## src/rtl/if_id_buffer.sv

```systemverilog
// Two-entry elastic IF/ID buffer: head register feeds decode, skid register absorbs one
// cycle of back-pressure. Flush empties the buffer; MIPS fields are sliced from the head.
module if_id_buffer #(
    parameter int unsigned PC_WIDTH    = 32,
    parameter int unsigned INSTR_WIDTH = 32
) (
    input  logic                   clk,
    input  logic                   reset,
    input  logic                   if_valid,
    output logic                   if_ready,
    input  logic [PC_WIDTH-1:0]    if_pc,
    input  logic [INSTR_WIDTH-1:0] if_instr,
    input  logic                   flush,
    output logic                   id_valid,
    input  logic                   id_ready,
    output logic [PC_WIDTH-1:0]    id_pc,
    output logic [INSTR_WIDTH-1:0] id_instr,
    output logic [5:0]             id_opcode,
    output logic [4:0]             id_rs,
    output logic [4:0]             id_rt,
    output logic [4:0]             id_rd,
    output logic [15:0]            id_imm,
    output logic [1:0]             occupancy
);

    typedef enum logic [1:0] {StEmpty, StOne, StTwo} state_e;

    state_e                 state_q, state_d;
    logic [PC_WIDTH-1:0]    head_pc_q, head_pc_d, skid_pc_q, skid_pc_d;
    logic [INSTR_WIDTH-1:0] head_instr_q, head_instr_d, skid_instr_q, skid_instr_d;
    logic                   accept, consume;

    // Handshake outputs come only from registered state: no combinational ready/valid paths.
    assign if_ready = (state_q != StTwo);
    assign id_valid = (state_q != StEmpty);
    assign accept   = if_valid && if_ready;
    assign consume  = id_valid && id_ready;

    always_comb begin
        state_d      = state_q;
        head_pc_d    = head_pc_q;
        head_instr_d = head_instr_q;
        skid_pc_d    = skid_pc_q;
        skid_instr_d = skid_instr_q;
        if (flush) begin
            // Registers hold stale contents; a word accepted this cycle is dropped.
            state_d = StEmpty;
        end else begin
            unique case (state_q)
                StEmpty: begin
                    if (accept) begin
                        head_pc_d    = if_pc;
                        head_instr_d = if_instr;
                        state_d      = StOne;
                    end
                end
                StOne: begin
                    if (accept && consume) begin
                        head_pc_d    = if_pc;
                        head_instr_d = if_instr;
                    end else if (accept) begin
                        skid_pc_d    = if_pc;
                        skid_instr_d = if_instr;
                        state_d      = StTwo;
                    end else if (consume) begin
                        state_d = StEmpty;
                    end
                end
                StTwo: begin
                    if (consume) begin
                        head_pc_d    = skid_pc_q;
                        head_instr_d = skid_instr_q;
                        state_d      = StOne;
                    end
                end
                default: state_d = StEmpty;
            endcase
        end
    end

    always_ff @(posedge clk or posedge reset) begin
        if (reset) begin
            state_q      <= StEmpty;
            head_pc_q    <= '0;
            head_instr_q <= '0;
            skid_pc_q    <= '0;
            skid_instr_q <= '0;
        end else begin
            state_q      <= state_d;
            head_pc_q    <= head_pc_d;
            head_instr_q <= head_instr_d;
            skid_pc_q    <= skid_pc_d;
            skid_instr_q <= skid_instr_d;
        end
    end

    always_comb begin
        occupancy = 2'd0;
        unique case (state_q)
            StOne:   occupancy = 2'd1;
            StTwo:   occupancy = 2'd2;
            default: occupancy = 2'd0;
        endcase
    end

    assign id_pc     = head_pc_q;
    assign id_instr  = head_instr_q;
    assign id_opcode = head_instr_q[31:26];
    assign id_rs     = head_instr_q[25:21];
    assign id_rt     = head_instr_q[20:16];
    assign id_rd     = head_instr_q[15:11];
    assign id_imm    = head_instr_q[15:0];

endmodule

```

## config.mk

```make
export PLATFORM = asap7
export DESIGN_NAME = if_id_buffer
export DESIGN_NICKNAME = d
export VERILOG_FILES = /design/src/rtl/if_id_buffer.sv
export SDC_FILE = /design/constraint.sdc
export NUM_CORES = 1
export LEC_CHECK = 0
export BUFFER_PORTS_ARGS = -buffer_cell BUFx2_ASAP7_75t_R
export CAP_MARGIN = 20
export CORE_ASPECT_RATIO = 0.9
export CORE_MARGIN = 1
export CORE_UTILIZATION = 61
export CORNER = BC
export DETAILED_ROUTE_END_ITERATION = 6
export PLACE_DENSITY = 0.89
export SYNTH_ARGS = -nofsm -noshare
export SYNTH_HDL_FRONTEND = slang
export SYNTH_SLANG_ARGS = --single-unit
```

## constraint.sdc

```tcl
# times in ps, capacitances in fF
create_clock -name clk -period 570 [get_ports clk]
set_input_delay 28.5 -clock clk [delete_from_list [all_inputs] [get_ports clk]]
set_output_delay 28.5 -clock clk [all_outputs]
set_load 1 [all_outputs]
```

== Word-level counts from Yosys, hierarchy flattened ==
Cells that the tools add are included.

* Register bits after elaboration: 130
* ROM bits: 0
* Memories: 0
* Input port bits: 69
* Bits in latches: 0
* RAM bits: 0

* Eq/ne operators: 10
* Multipliers: 0
* Order comparisons: 0
* Bitwise logic cells: 2
* Shift operators: 0
* Reductions and logical operators: 9
* Divide/modulo/power cells: 0
* Muxes and demuxes: 16
* Add/subtract/negate cells: 0

{| class="wikitable"
|+ Operator list
! operator !! count
|-
| 2-to-1 mux 32 bit || 6
|-
| case mux 32 bit (3 select lines) || 2
|-
| 2-to-1 mux 2 bit || 6
|-
| != test 3 bit (second input constant) || 3
|-
| != test 2 bit (second input constant) || 4
|-
| AND reduction 4 bit || 2
|-
| case mux 2 bit (3 select lines) || 1
|-
| AND reduction 5 bit || 1
|-
| != test 4 bit (second input constant) || 1
|-
| case mux 2 bit (2 select lines) || 1
|-
| logical AND 1 bit || 3
|-
| nonzero test 3 bit || 1
|-
| == test 2 x 1 -> 1 bit (second input constant) || 1
|-
| == test 2 bit (second input constant) || 1
|-
| logical NOT 2 bit || 1
|-
| NOT 1 bit || 2
|-
| nonzero test 2 bit || 1
|}

== Logic depth before layout (Yosys ltp) ==
Gate-level depths: netlist of run 1.

* Depth in word-level cells: 7
* Gate-level depth with buffers: 6
* Gate-level depth less buffers: 4

== Least setup slack after synthesis of run 1 ==
OpenSTA, ideal clock, no wires.

* Path kind: register to register
* Start: register state_q[1]
* End: register head_instr_q[0], in the netlist id_instr[0]
* Setup slack: 393.9 ps
* Data arrival time: 160.9 ps
* Stages on the path, launching flop included: 7
* Data required time: 554.8 ps
* Period minus slack after synthesis: 176.1 ps
* Buffers on the path: 2
* Library setup time: 15.2 ps
* Cells stage by stage: DFFASRHQNx1 -> NAND2x2 -> OAI21x1 -> BUFx3 -> BUFx3 -> AO211x2 -> OAI21x1

* Cells in the longest elaborated chain, start to end: 5
* Elaborated cells between the ends (all ways): 14
* Those cells by class: 6 x eq/ne; 1 x mux; 7 x reduce/logical

{| class="wikitable"
|+ Ends and longest elaborated chain
! what !! RTL line !! source
|-
| from (decl) || 28 || <nowiki>state_e state_q, state_d;</nowiki>
|-
| from (signal assigned) || 83 || <nowiki>state_q <= StEmpty;</nowiki>
|-
| from (signal assigned) || 89 || <nowiki>state_q <= state_d;</nowiki>
|-
| != test 2 bit or nonzero test 2 bit (tied branches) || 34, 35 ||
|-
| logical AND 1 bit, on equally long branches || 36, 37 ||
|-
| logical AND 1 bit || 58 || <nowiki>if (accept && consume) begin</nowiki>
|-
| != test 2 bit (no source line) || - ||
|-
| AND reduction 5 bit (no source line) || - ||
|-
| to (signal assigned) || 91 || <nowiki>head_instr_q <= head_instr_d;</nowiki>
|-
| to (decl) || 30 || <nowiki>logic [INSTR_WIDTH-1:0] head_instr_q, head_instr_d, skid_instr_q, skid_instr_d;</nowiki>
|}

Parallel ways exist; a longest one is shown, timed or not.
A chain may end at the register's enable or synchronous reset.

== Worst setup path after layout of run 1 ==
* Start: register state_q[1]
* End: output occupancy[1]

* Cells in the longest elaborated chain, start to end: 2
* Elaborated cells between the ends (all ways): 3
* Those cells by class: 2 x eq/ne; 1 x mux

{| class="wikitable"
|+ Ends and longest elaborated chain
! what !! RTL line !! source
|-
| == test 2 bit or == test 2 x 1 -> 1 bit (tied branches) || 99 || <nowiki>unique case (state_q)</nowiki>
|-
| case mux 2 bit (2 select lines) (*) || 99 ||
|-
| to (decl) || 23 || <nowiki>output logic [1:0] occupancy</nowiki>
|}

Every way passes the cells marked *; elsewhere a longest branch is shown, timed or not.

==> metrics.cfg, run 1 <==
[synthesis]
postSynthAreaPerCell_um2 = 0.145
netlist_instances = 765
post-synth-top-area-cell = DFFASRHQNx1_ASAP7_75t_R
postSynthRegisterBits = 130
yosys-top-cells-area = DFFASRHQNx1_ASAP7_75t_R (44%), AO211x2_ASAP7_75t_R (13%), OAI21x1_ASAP7_75t_R (6.9%), OA21x2_ASAP7_75t_R (5.9%), NAND2x1_ASAP7_75t_R (5.4%)
synth_seq_area_share_pct = 44.4
synthDominantCellAreaShare_pct = 44.4
ys.warnings.count = 1
yosys.cell_types.count = 20
post_synth_instance_area_um2 = 111

[outcome]
status = complete, no violations

[floorplanning]
num_rows = 47
initial_utilization_pct = 61.8
io-pin-count = 174
placeableCoreArea_um2 = 180
fp.dieArea_um2 = 240
floorplan.die.width_um = 16.2
die-height_um = 14.8

[placement]
dpl.cell_count = 1068
place.detailed.hpwl_mm = 1.40
globalplace.congestion = 0.556
count_of_input_and_output_buffers = 173

[routing]
antenna_left = 0
drc = 0
routedWlPerCell_um = 1.94
drt_pass1_iterations = 4
dr_total_vias = 8253
via_cell_ratio = 6.67
first_iter_violations = 178
routed_wirelength_mm = 2.40

[timing]
timing.final.crit_share_pct = 70.9
min_period_ps = 404
fin_hold_ws_ps = 0.969
fin_worst_skew_ps = 5.99
relSlewSlack_pct = 28.4
timing.final.max_slew_violations = 0
clock.fmax_mhz = 2470
worst_pin_slew_ps = 229
grt_setup_unrepaired = false
report.final.hold_viol_count = 0
final_sum_of_negative_setup_slack_ps = 0
finalSetupViolations = 0

[worst_setup_path]
worstSetupStartpointType = register
worst_ep_required_time_ps = 542
endpoint_kind = output pin
crit_path_max_fanout = 67
path_class = register to output pin
arrival_ps = 376

[hold_path]
hold_class = input port to async pin

[global_route]
vias_in_the_first_global_route = 7806
grt_first_pass_wirelength_mm = 3.82
grt_use_total_pct = 12.3
global_route.overflow_total = 0
largest_net_degree_at_the_start_of_global_routing = 73

[final_layout]
final.fill_count = 753
num_antenna_cells = 0
post_route_cells_drive_above_1_share_pct = 42.5
syn2layout_area_growth_pct = 26.8
finalNetCount = 1201
multi_input_comb_area_um2 = 47.4
seqCellArea_um2 = 49.3
utilization_pct = 78.4
filler_free_cell_count_of_the_finished_design = 1238

[pwr]
power.ir.vdd_worst_v = 0.00300
cellLeakagePower_nw = 62.9
power.density_cell_area_nw_per_um2 = 8920

[clock_network]
cts.htree.levels = 4
cts_made_buffers = 17
cts.root.buffer_cell = BUFx4_ASAP7_75t_R
clock_tree.buffer_depth = 2
cts_repair_resize_count = 0
tritoncts = built
clk_pin_slew_ps = 12
number_of_post_cts_setup_repair_buffers = 0
clock-sinks = 130
clock_network_latency_to_the_later_pin_of_the_worst_skew_pair_ps = 64

[run]
cap_violations = 0

[stage by stage]
step	area [um^2]	power, mW	worst slack [ps]
floorplan	117	0.753	300
global placement	124	0.817	238
detailed placement	124	0.824	238
CTS	140	1.25	173
global route	141	1.29	147
finish	141	1.26	166
[report_power, final]
group / switching (mW) / leakage [nW] / internal, mW
clock: 0.133 / 5.36 / 0.276
combinational: 0.169 / 41.9 / 0.197
sequential: 0.0608 / 15.6 / 0.419
total: 0.363 / 62.9 / 0.893
[cell usage in the layout, fill, tap and decap left out, types with 6 or more instances in the layout]
cell type | netlist | final
AND3x1_ASAP7_75t_R | 65 | 65
AO211x2_ASAP7_75t_R | 64 | 64
AO21x1_ASAP7_75t_R | 65 | 65
BUFx10_ASAP7_75t_R | 0 | 16
BUFx12_ASAP7_75t_R | 0 | 6
BUFx2_ASAP7_75t_R | 62 | 314
BUFx3_ASAP7_75t_R | 25 | 7
DFFASRHQNx1_ASAP7_75t_R | 130 | 130
INVx1_ASAP7_75t_R | 133 | 131
NAND2x1_ASAP7_75t_R | 68 | 67
OA21x2_ASAP7_75t_R | 64 | 64
OAI21x1_ASAP7_75t_R | 66 | 66
TIEHIx1_ASAP7_75t_R | 1 | 130
[worst paths after layout]
| kind | from | end | slack (ps) | cells past startpoint |
|---|---|---|---|---|
| min in group clk | if_pc[4] | id_pc[4] | 2 | 5 |
| max in group asynchronous | reset | skid_pc_q[6] | 457 | 5 |
| max | state_q[1] | occupancy[1] | 166 | 4 |
| min | reset | id_instr[18] | 1 | 3 |
| max reg2reg | state_q[1] | skid_pc_q[8] | 204 | 5 |
| min reg2reg | skid_instr_q[0] | skid_instr_q[0] | 48 | 2 |
[critical path, stage by stage, from the launching register on]
cell	delay, ps
DFFASRHQNx1_ASAP7_75t_R	61
INVx2_ASAP7_75t_R	78
NAND2x2_ASAP7_75t_R	125
INVx1_ASAP7_75t_R	13
BUFx2_ASAP7_75t_R	20
[area by class of cell]
cell class	count	area share, %
Timing Repair Buffer	320	17.1
Multi-Input combinational cell	400	33.7
Inverter	133	4.16
Tap cell	94	1.95
Tie cell	130	4.04
Clock buffer	31	4.09
Sequential cell	130	35.0
[sequential cells by signal (all words and copies together) (netlist names)]
register,cells
skid_instr_q,32
id_pc,32
id_instr,32
skid_pc_q,32
state_q,2
[cell usage after synthesis, drive strengths merged]
cell	count
AND4	1
BUF	101
AOI21	2
DFFASRHQN	130
AO21	65
NOR2	1
TIEHI	1
OA21	64
NAND2	69
AND2	1
OR4	1
AND3	65
OAI21	66
INV	133
AO211	64
OR3	1
[cell families after synthesis]
| family | synth area share [%] |
|---|---|
| other | 0.0394 |
| flip-flops | 44.4 |
| AND/OR/NAND/NOR | 11.0 |
| buffers and inverters | 12.9 |
| AO/OA/AOI/OAI | 31.6 |
[per-layer routing]
layer	vias up	routed length (um)	GRT usage (%)
M7	-	0	0
M4	132	298	3.60
M3	688	1230	25.8
M5	0	105	3.89
M1	3069	-	-
M6	0	0	0
M2	4364	767	27.0
[what timing repair did]
item                                    4_1_cts  5_1_grt
endpoints found under the setup margin        0        0
hold buffers                                134        3
hold endpoints to repair                    154        3
Note: power is estimated with default switching activity, not from simulation.
==> inputs of run 2 (changes only) <==
--- a/config.mk
+++ b/config.mk
@@ -9,10 +9,10 @@
 export CAP_MARGIN = 20
 export CORE_ASPECT_RATIO = 0.9
 export CORE_MARGIN = 1
-export CORE_UTILIZATION = 61
+export CORE_UTILIZATION = 57
 export CORNER = BC
 export DETAILED_ROUTE_END_ITERATION = 6
-export PLACE_DENSITY = 0.89
+export PLACE_DENSITY = 0.84
 export SYNTH_ARGS = -nofsm -noshare
 export SYNTH_HDL_FRONTEND = slang
 export SYNTH_SLANG_ARGS = --single-unit
==> constraint.sdc (replaced) <==
# times in ps, capacitances in fF
create_clock -name clk -period 380 [get_ports clk]
set_input_delay 19 -clock clk [delete_from_list [all_inputs] [get_ports clk]]
set_output_delay 19 -clock clk [all_outputs]
set_load 1 [all_outputs]
==> metrics.cfg, run 2 (same netlist as run 1, synthesis figures left out) <==
[timing]
timing.final.crit_share_pct = 71.9
fin_worst_skew_ps = 3.73
relSlewSlack_pct = 50.2
final_sum_of_negative_setup_slack_ps = 0
finalSetupViolations = 0
min_period_ps = 273
worst_pin_slew_ps = 159
report.final.hold_viol_count = 0
clock.fmax_mhz = 3660
grt_setup_unrepaired = false
timing.final.max_slew_violations = 0

[worst_setup_path]
startpoint = state_q[0]
worstPathCellList = BUFx3, NAND2x2, BUFx2
r2r_worst_path_depth = 6
arrival_ps = 254
crit_family = buffers and inverters
worstSetupStartpointType = register
cp_slowest_stage_delay_ps = 65
path_buf_inv = 2
worst-path-stages = 3
timing.rr.start = state_q[1]
endpoint_kind = output pin
crit_path_max_fanout = 38
timing.critical_path.slowest_stage_cell = NAND2x2_ASAP7_75t_R
path_class = register to output pin
worst_ep_required_time_ps = 361

[routing]
first_iter_violations = 254
drt_pass1_iterations = 4
via_cell_ratio = 6.62
dr_total_vias = 8660
antenna_left = 0
routed_wirelength_mm = 2.52
routedWlPerCell_um = 1.93
drc = 0

[global_route]
largest_net_degree_at_the_start_of_global_routing = 71
grt_use_total_pct = 12.1
global_route.overflow_total = 0
grt_first_pass_wirelength_mm = 4.04
vias_in_the_first_global_route = 8425

[floorplanning]
die-height_um = 15.2
io-pin-count = 174
floorplan.die.width_um = 16.7
initial_utilization_pct = 58.5
fp.dieArea_um2 = 255
placeableCoreArea_um2 = 190
num_rows = 48

[final_layout]
final_common_cell = BUFx2_ASAP7_75t_R
syn2layout_area_growth_pct = 31.3
post_route_cells_drive_above_1_share_pct = 45.8
filler_free_cell_count_of_the_finished_design = 1309
utilization_pct = 76.9
postLayoutCellArea_um2 = 146
finalNetCount = 1269
most-common-layout-cells = BUFx2_ASAP7_75t_R (375), INVx1_ASAP7_75t_R (131), DFFASRHQNx1_ASAP7_75t_R (130), TIEHIx1_ASAP7_75t_R (130), NAND2x1_ASAP7_75t_R (67)
num_antenna_cells = 0

[clock_network]
clk_pin_slew_ps = 11
clock-sinks = 130
cts.root.buffer_cell = BUFx4_ASAP7_75t_R
clock_tree.buffer_depth = 2
cts.htree.levels = 4
cts_repair_resize_count = 0
cts_made_buffers = 17
clock_network_latency_to_the_later_pin_of_the_worst_skew_pair_ps = 62
tritoncts = built

[placement]
globalplace.congestion = 0.538
count_of_input_and_output_buffers = 173
place.detailed.hpwl_mm = 1.48
dpl.cell_count = 1076
place_area_um2 = 125

[hold_path]
worst_hold_startpoint = flush
hold_class = input port to register
worstHoldPathCells = 5

[pwr]
cellLeakagePower_nw = 67.4
power.density_cell_area_nw_per_um2 = 13200
power.ir.vdd_worst_v = 0.00482

[outcome]
status = complete, no violations

[run]
cap_violations = 0

[run 2: cell types whose count changed in the layout (fill, tap and decap cells not counted)]
cell,before,now
INVx4_ASAP7_75t_R,0,1
BUFx16f_ASAP7_75t_R,2,1
BUFx6f_ASAP7_75t_R,1,6
BUFx8_ASAP7_75t_R,4,2
BUFx2_ASAP7_75t_R,314,375
INVx3_ASAP7_75t_R,1,6
[run 2: final cells by class]
class                   count  area (um^2)
well taps                  96         2.80
clock inverters             6        0.452
flip-flops and latches    130         49.3
fillers                   836         43.9
inverters                 133         5.86
multi-input cells         400         47.4
repair buffers            388         29.2
tie cells                 130         5.69
clock buffers              26         5.03
[run 2: metrics by stage]
stage | setup WS, ps | total power [mW] | hold slack (ps)
after detailed placement | 128 | 1.24 | 29.2
after global routing | 98.7 | 1.98 | 1.74
after global placement | 128 | 1.23 | 29.1
after floorplan | 119 | 1.13 | 13.0
final | 107 | 1.93 | 2.81
after CTS | 109 | 1.92 | 0.122
[run 2: worst min-delay path: cells and delay by family]
family                 cells  cell delay [ps]
AO/OA/AOI/OAI              1                6
buffers and inverters      4               50
[run 2: repair_timing]
action / CTS / global route
hold endpoints to repair: 190 / 7
setup buffers: 0 / 0
hold buffers: 198 / 2
[run 2: final timing paths]
check	endpoint	slack, ps
worst max-delay path	if_ready	107
worst min-delay path	state_q[0]	3
worst max register to register	skid_instr_q[25]	107
worst min register to register	skid_instr_q[8]	49
max in group asynchronous	id_instr[13]	259
min in group asynchronous	id_instr[9]	6
[run 2: report_power, final]
group          total, mW  internal, mW  switching (mW)
clock              0.588         0.374           0.214
combinational      0.619         0.349           0.269
sequential         0.723         0.629          0.0937
total               1.93          1.35           0.577
[run 2: per-layer routing]
layer | routed length [um] | part of all wire, % | track usage, %
M3 | 1270 | 50 | 25.1
M5 | 84 | 3.3 | 3.10
M6 | 0 | 0 | 0
M4 | 303 | 12 | 3.95
M2 | 862 | 34 | 27.2
M7 | 0 | 0 | 0
==> inputs of run 3 (changes only) <==
==> constraint.sdc (replaced) <==
# times in ps, capacitances in fF
create_clock -name clk -period 255 [get_ports clk]
set_input_delay 12.75 -clock clk [delete_from_list [all_inputs] [get_ports clk]]
set_output_delay 12.75 -clock clk [all_outputs]
set_load 1 [all_outputs]
==> metrics.cfg, run 3 (same netlist as run 1, synthesis figures left out) <==
[global_route]
vias_in_the_first_global_route = 8564
grt_first_pass_wirelength_mm = 4.03
grt_use_total_pct = 12.2
largest_net_degree_at_the_start_of_global_routing = 67
global_route.overflow_total = 0

[outcome]
status = complete, no violations

[pwr]
power.density_cell_area_nw_per_um2 = 18600
power.switching_mw = 0.887
power.share.sequential_pct = 38.7
sw_frac_of_total_pct = 31.8
power.ir.vdd_worst_v = 0.0108
pwr-share-clk_pct = 27.3
final_total_pwr_mw = 2.79
combinationalPowerShare_pct = 34.0
cellLeakagePower_nw = 69.5
cellInternalPower_mw = 1.90

[hold_path]
worstHoldPathCells = 6
hold_class = input port to register

[placement]
place_area_um2 = 126
dpl.cell_count = 1083
globalplace.congestion = 0.547
count_of_input_and_output_buffers = 173
preCtsSetupSlack_ps = 49.7
place.detailed.hpwl_mm = 1.54

[floorplanning]
io-pin-count = 174
placeableCoreArea_um2 = 190
die-height_um = 15.2
initial_utilization_pct = 58.5
fp.dieArea_um2 = 255
num_rows = 48
floorplan.die.width_um = 16.7

[final_layout]
filler_free_cell_count_of_the_finished_design = 1374
postLayoutCellArea_um2 = 150
utilization_pct = 79.0
post_route_cells_drive_above_1_share_pct = 48.5
num_antenna_cells = 0
final_common_cell = BUFx2_ASAP7_75t_R
most-common-layout-cells = BUFx2_ASAP7_75t_R (433), INVx1_ASAP7_75t_R (131), DFFASRHQNx1_ASAP7_75t_R (130), TIEHIx1_ASAP7_75t_R (130), NAND2x1_ASAP7_75t_R (67)
syn2layout_area_growth_pct = 34.9
seqCellArea_um2 = 49.3
multi_input_comb_area_um2 = 47.4
final.fill_count = 816
finalNetCount = 1335

[worst_setup_path]
crit_path_max_fanout = 26
r2r_worst_path_depth = 6
r2r_slack_ps = 26
worstSetupEndpoint = occupancy[1]
regToRegEndpoint = skid_instr_q[16]
path_class = register to output pin
endpoint_kind = output pin
timing.rr.start = state_q[1]
startpoint = state_q[1]
arrival_ps = 237
worst_ep_required_time_ps = 242
worstSetupStartpointType = register

[timing]
final_sum_of_negative_setup_slack_ps = 0
min_period_ps = 250
relSlewSlack_pct = 68.0
report.final.hold_viol_count = 0
clock.fmax_mhz = 4000
worst_pin_slew_ps = 102
finalSetupViolations = 0
fin_hold_ws_ps = 0.495
timing.final.crit_share_pct = 98.1
fin_worst_skew_ps = 3.60
postLayoutSetupSlackWorst_ps = 4.92
timing.final.max_slew_violations = 0
grt_setup_unrepaired = true

[clock_network]
clk_pin_slew_ps = 12
cts.htree.levels = 4
tritoncts = built
clock-sinks = 130
clock_network_latency_to_the_later_pin_of_the_worst_skew_pair_ps = 62
cts.root.buffer_cell = BUFx4_ASAP7_75t_R
clock_tree.buffer_depth = 2
cts_made_buffers = 17

[routing]
via_cell_ratio = 6.52
wl_m4_um = 298
routed_wirelength_mm = 2.60
antenna_left = 0
drc = 0
routedWlPerCell_um = 1.89
wl_m2_um = 848
detailroute.wirelength.m3_mm = 1.36
drt_pass1_iterations = 4
first_iter_violations = 245
dr_total_vias = 8957
maxUsedRoutingLayer = M5

[run]
cap_violations = 0

run 3: changes by cell type in the layout (fill, tap and decap cells not counted):
| cell | delta |
|---|---|
| INVx5_ASAP7_75t_R | +1 |
| BUFx2_ASAP7_75t_R | +58 |
| BUFx3_ASAP7_75t_R | +7 |
| BUFx24_ASAP7_75t_R | +1 |
| INVx3_ASAP7_75t_R | +2 |
| BUFx16f_ASAP7_75t_R | -1 |
| BUFx8_ASAP7_75t_R | -2 |
| BUFx6f_ASAP7_75t_R | -1 |
| BUFx12_ASAP7_75t_R | -5 |
| INVx4_ASAP7_75t_R | +4 |
| BUFx4f_ASAP7_75t_R | +1 |
run 3: final cells by class:
| cell class | count | area share (%) |
|---|---|---|
| multi-input cells | 400 | 31.7 |
| tie cells | 130 | 3.80 |
| clock inverters | 13 | 0.701 |
| well taps | 96 | 1.87 |
| repair buffers | 454 | 22.8 |
| flip-flops and latches | 130 | 32.9 |
| clock buffers | 18 | 2.40 |
| inverters | 133 | 3.91 |
run 3: what timing repair did:
action | in CTS | in global routing
setup buffers | 0 | 0
hold buffers | 225 | 35
resized for setup | 0 | 2
setup endpoints to repair | 0 | 1
endpoints found under the hold margin | 175 | 64
run 3: how the worst min path moves through the flow:
stage,end,slack (ps),startpoint
after floorplan,state_q[0],7,flush
after global placement,state_q[0],23,flush
after detailed placement,state_q[0],23,flush
after CTS,id_instr[10],-14,reset
after global routing,id_pc[23],-0.02,if_pc[23]
final,id_instr[9],0.5,if_instr[9]
run 3: power by group through the flow:
stage | clock network, mW | logic [mW] | registers [mW]
after floorplan | 0 | 0.610 | 1.07
after global placement | 0 | 0.752 | 1.09
after detailed placement | 0 | 0.763 | 1.09
after CTS | 0.766 | 0.923 | 1.08
after global routing | 0.792 | 0.989 | 1.09
final | 0.761 | 0.947 | 1.08
run 3: worst max-delay path, cell delays in order (launching register included):
cell	delay [ps]
DFFASRHQNx1_ASAP7_75t_R	61
INVx2_ASAP7_75t_R	15
NAND2x2_ASAP7_75t_R	39
BUFx3_ASAP7_75t_R	32
INVx1_ASAP7_75t_R	8
BUFx2_ASAP7_75t_R	14
run 3: routing by layer:
metal	up-vias	GRT usage [%]
M7	-	0
M6	0	0
M5	0	3.31
M4	104	3.84
M3	694	25.8
M2	4822	26.5
M1	3337	-
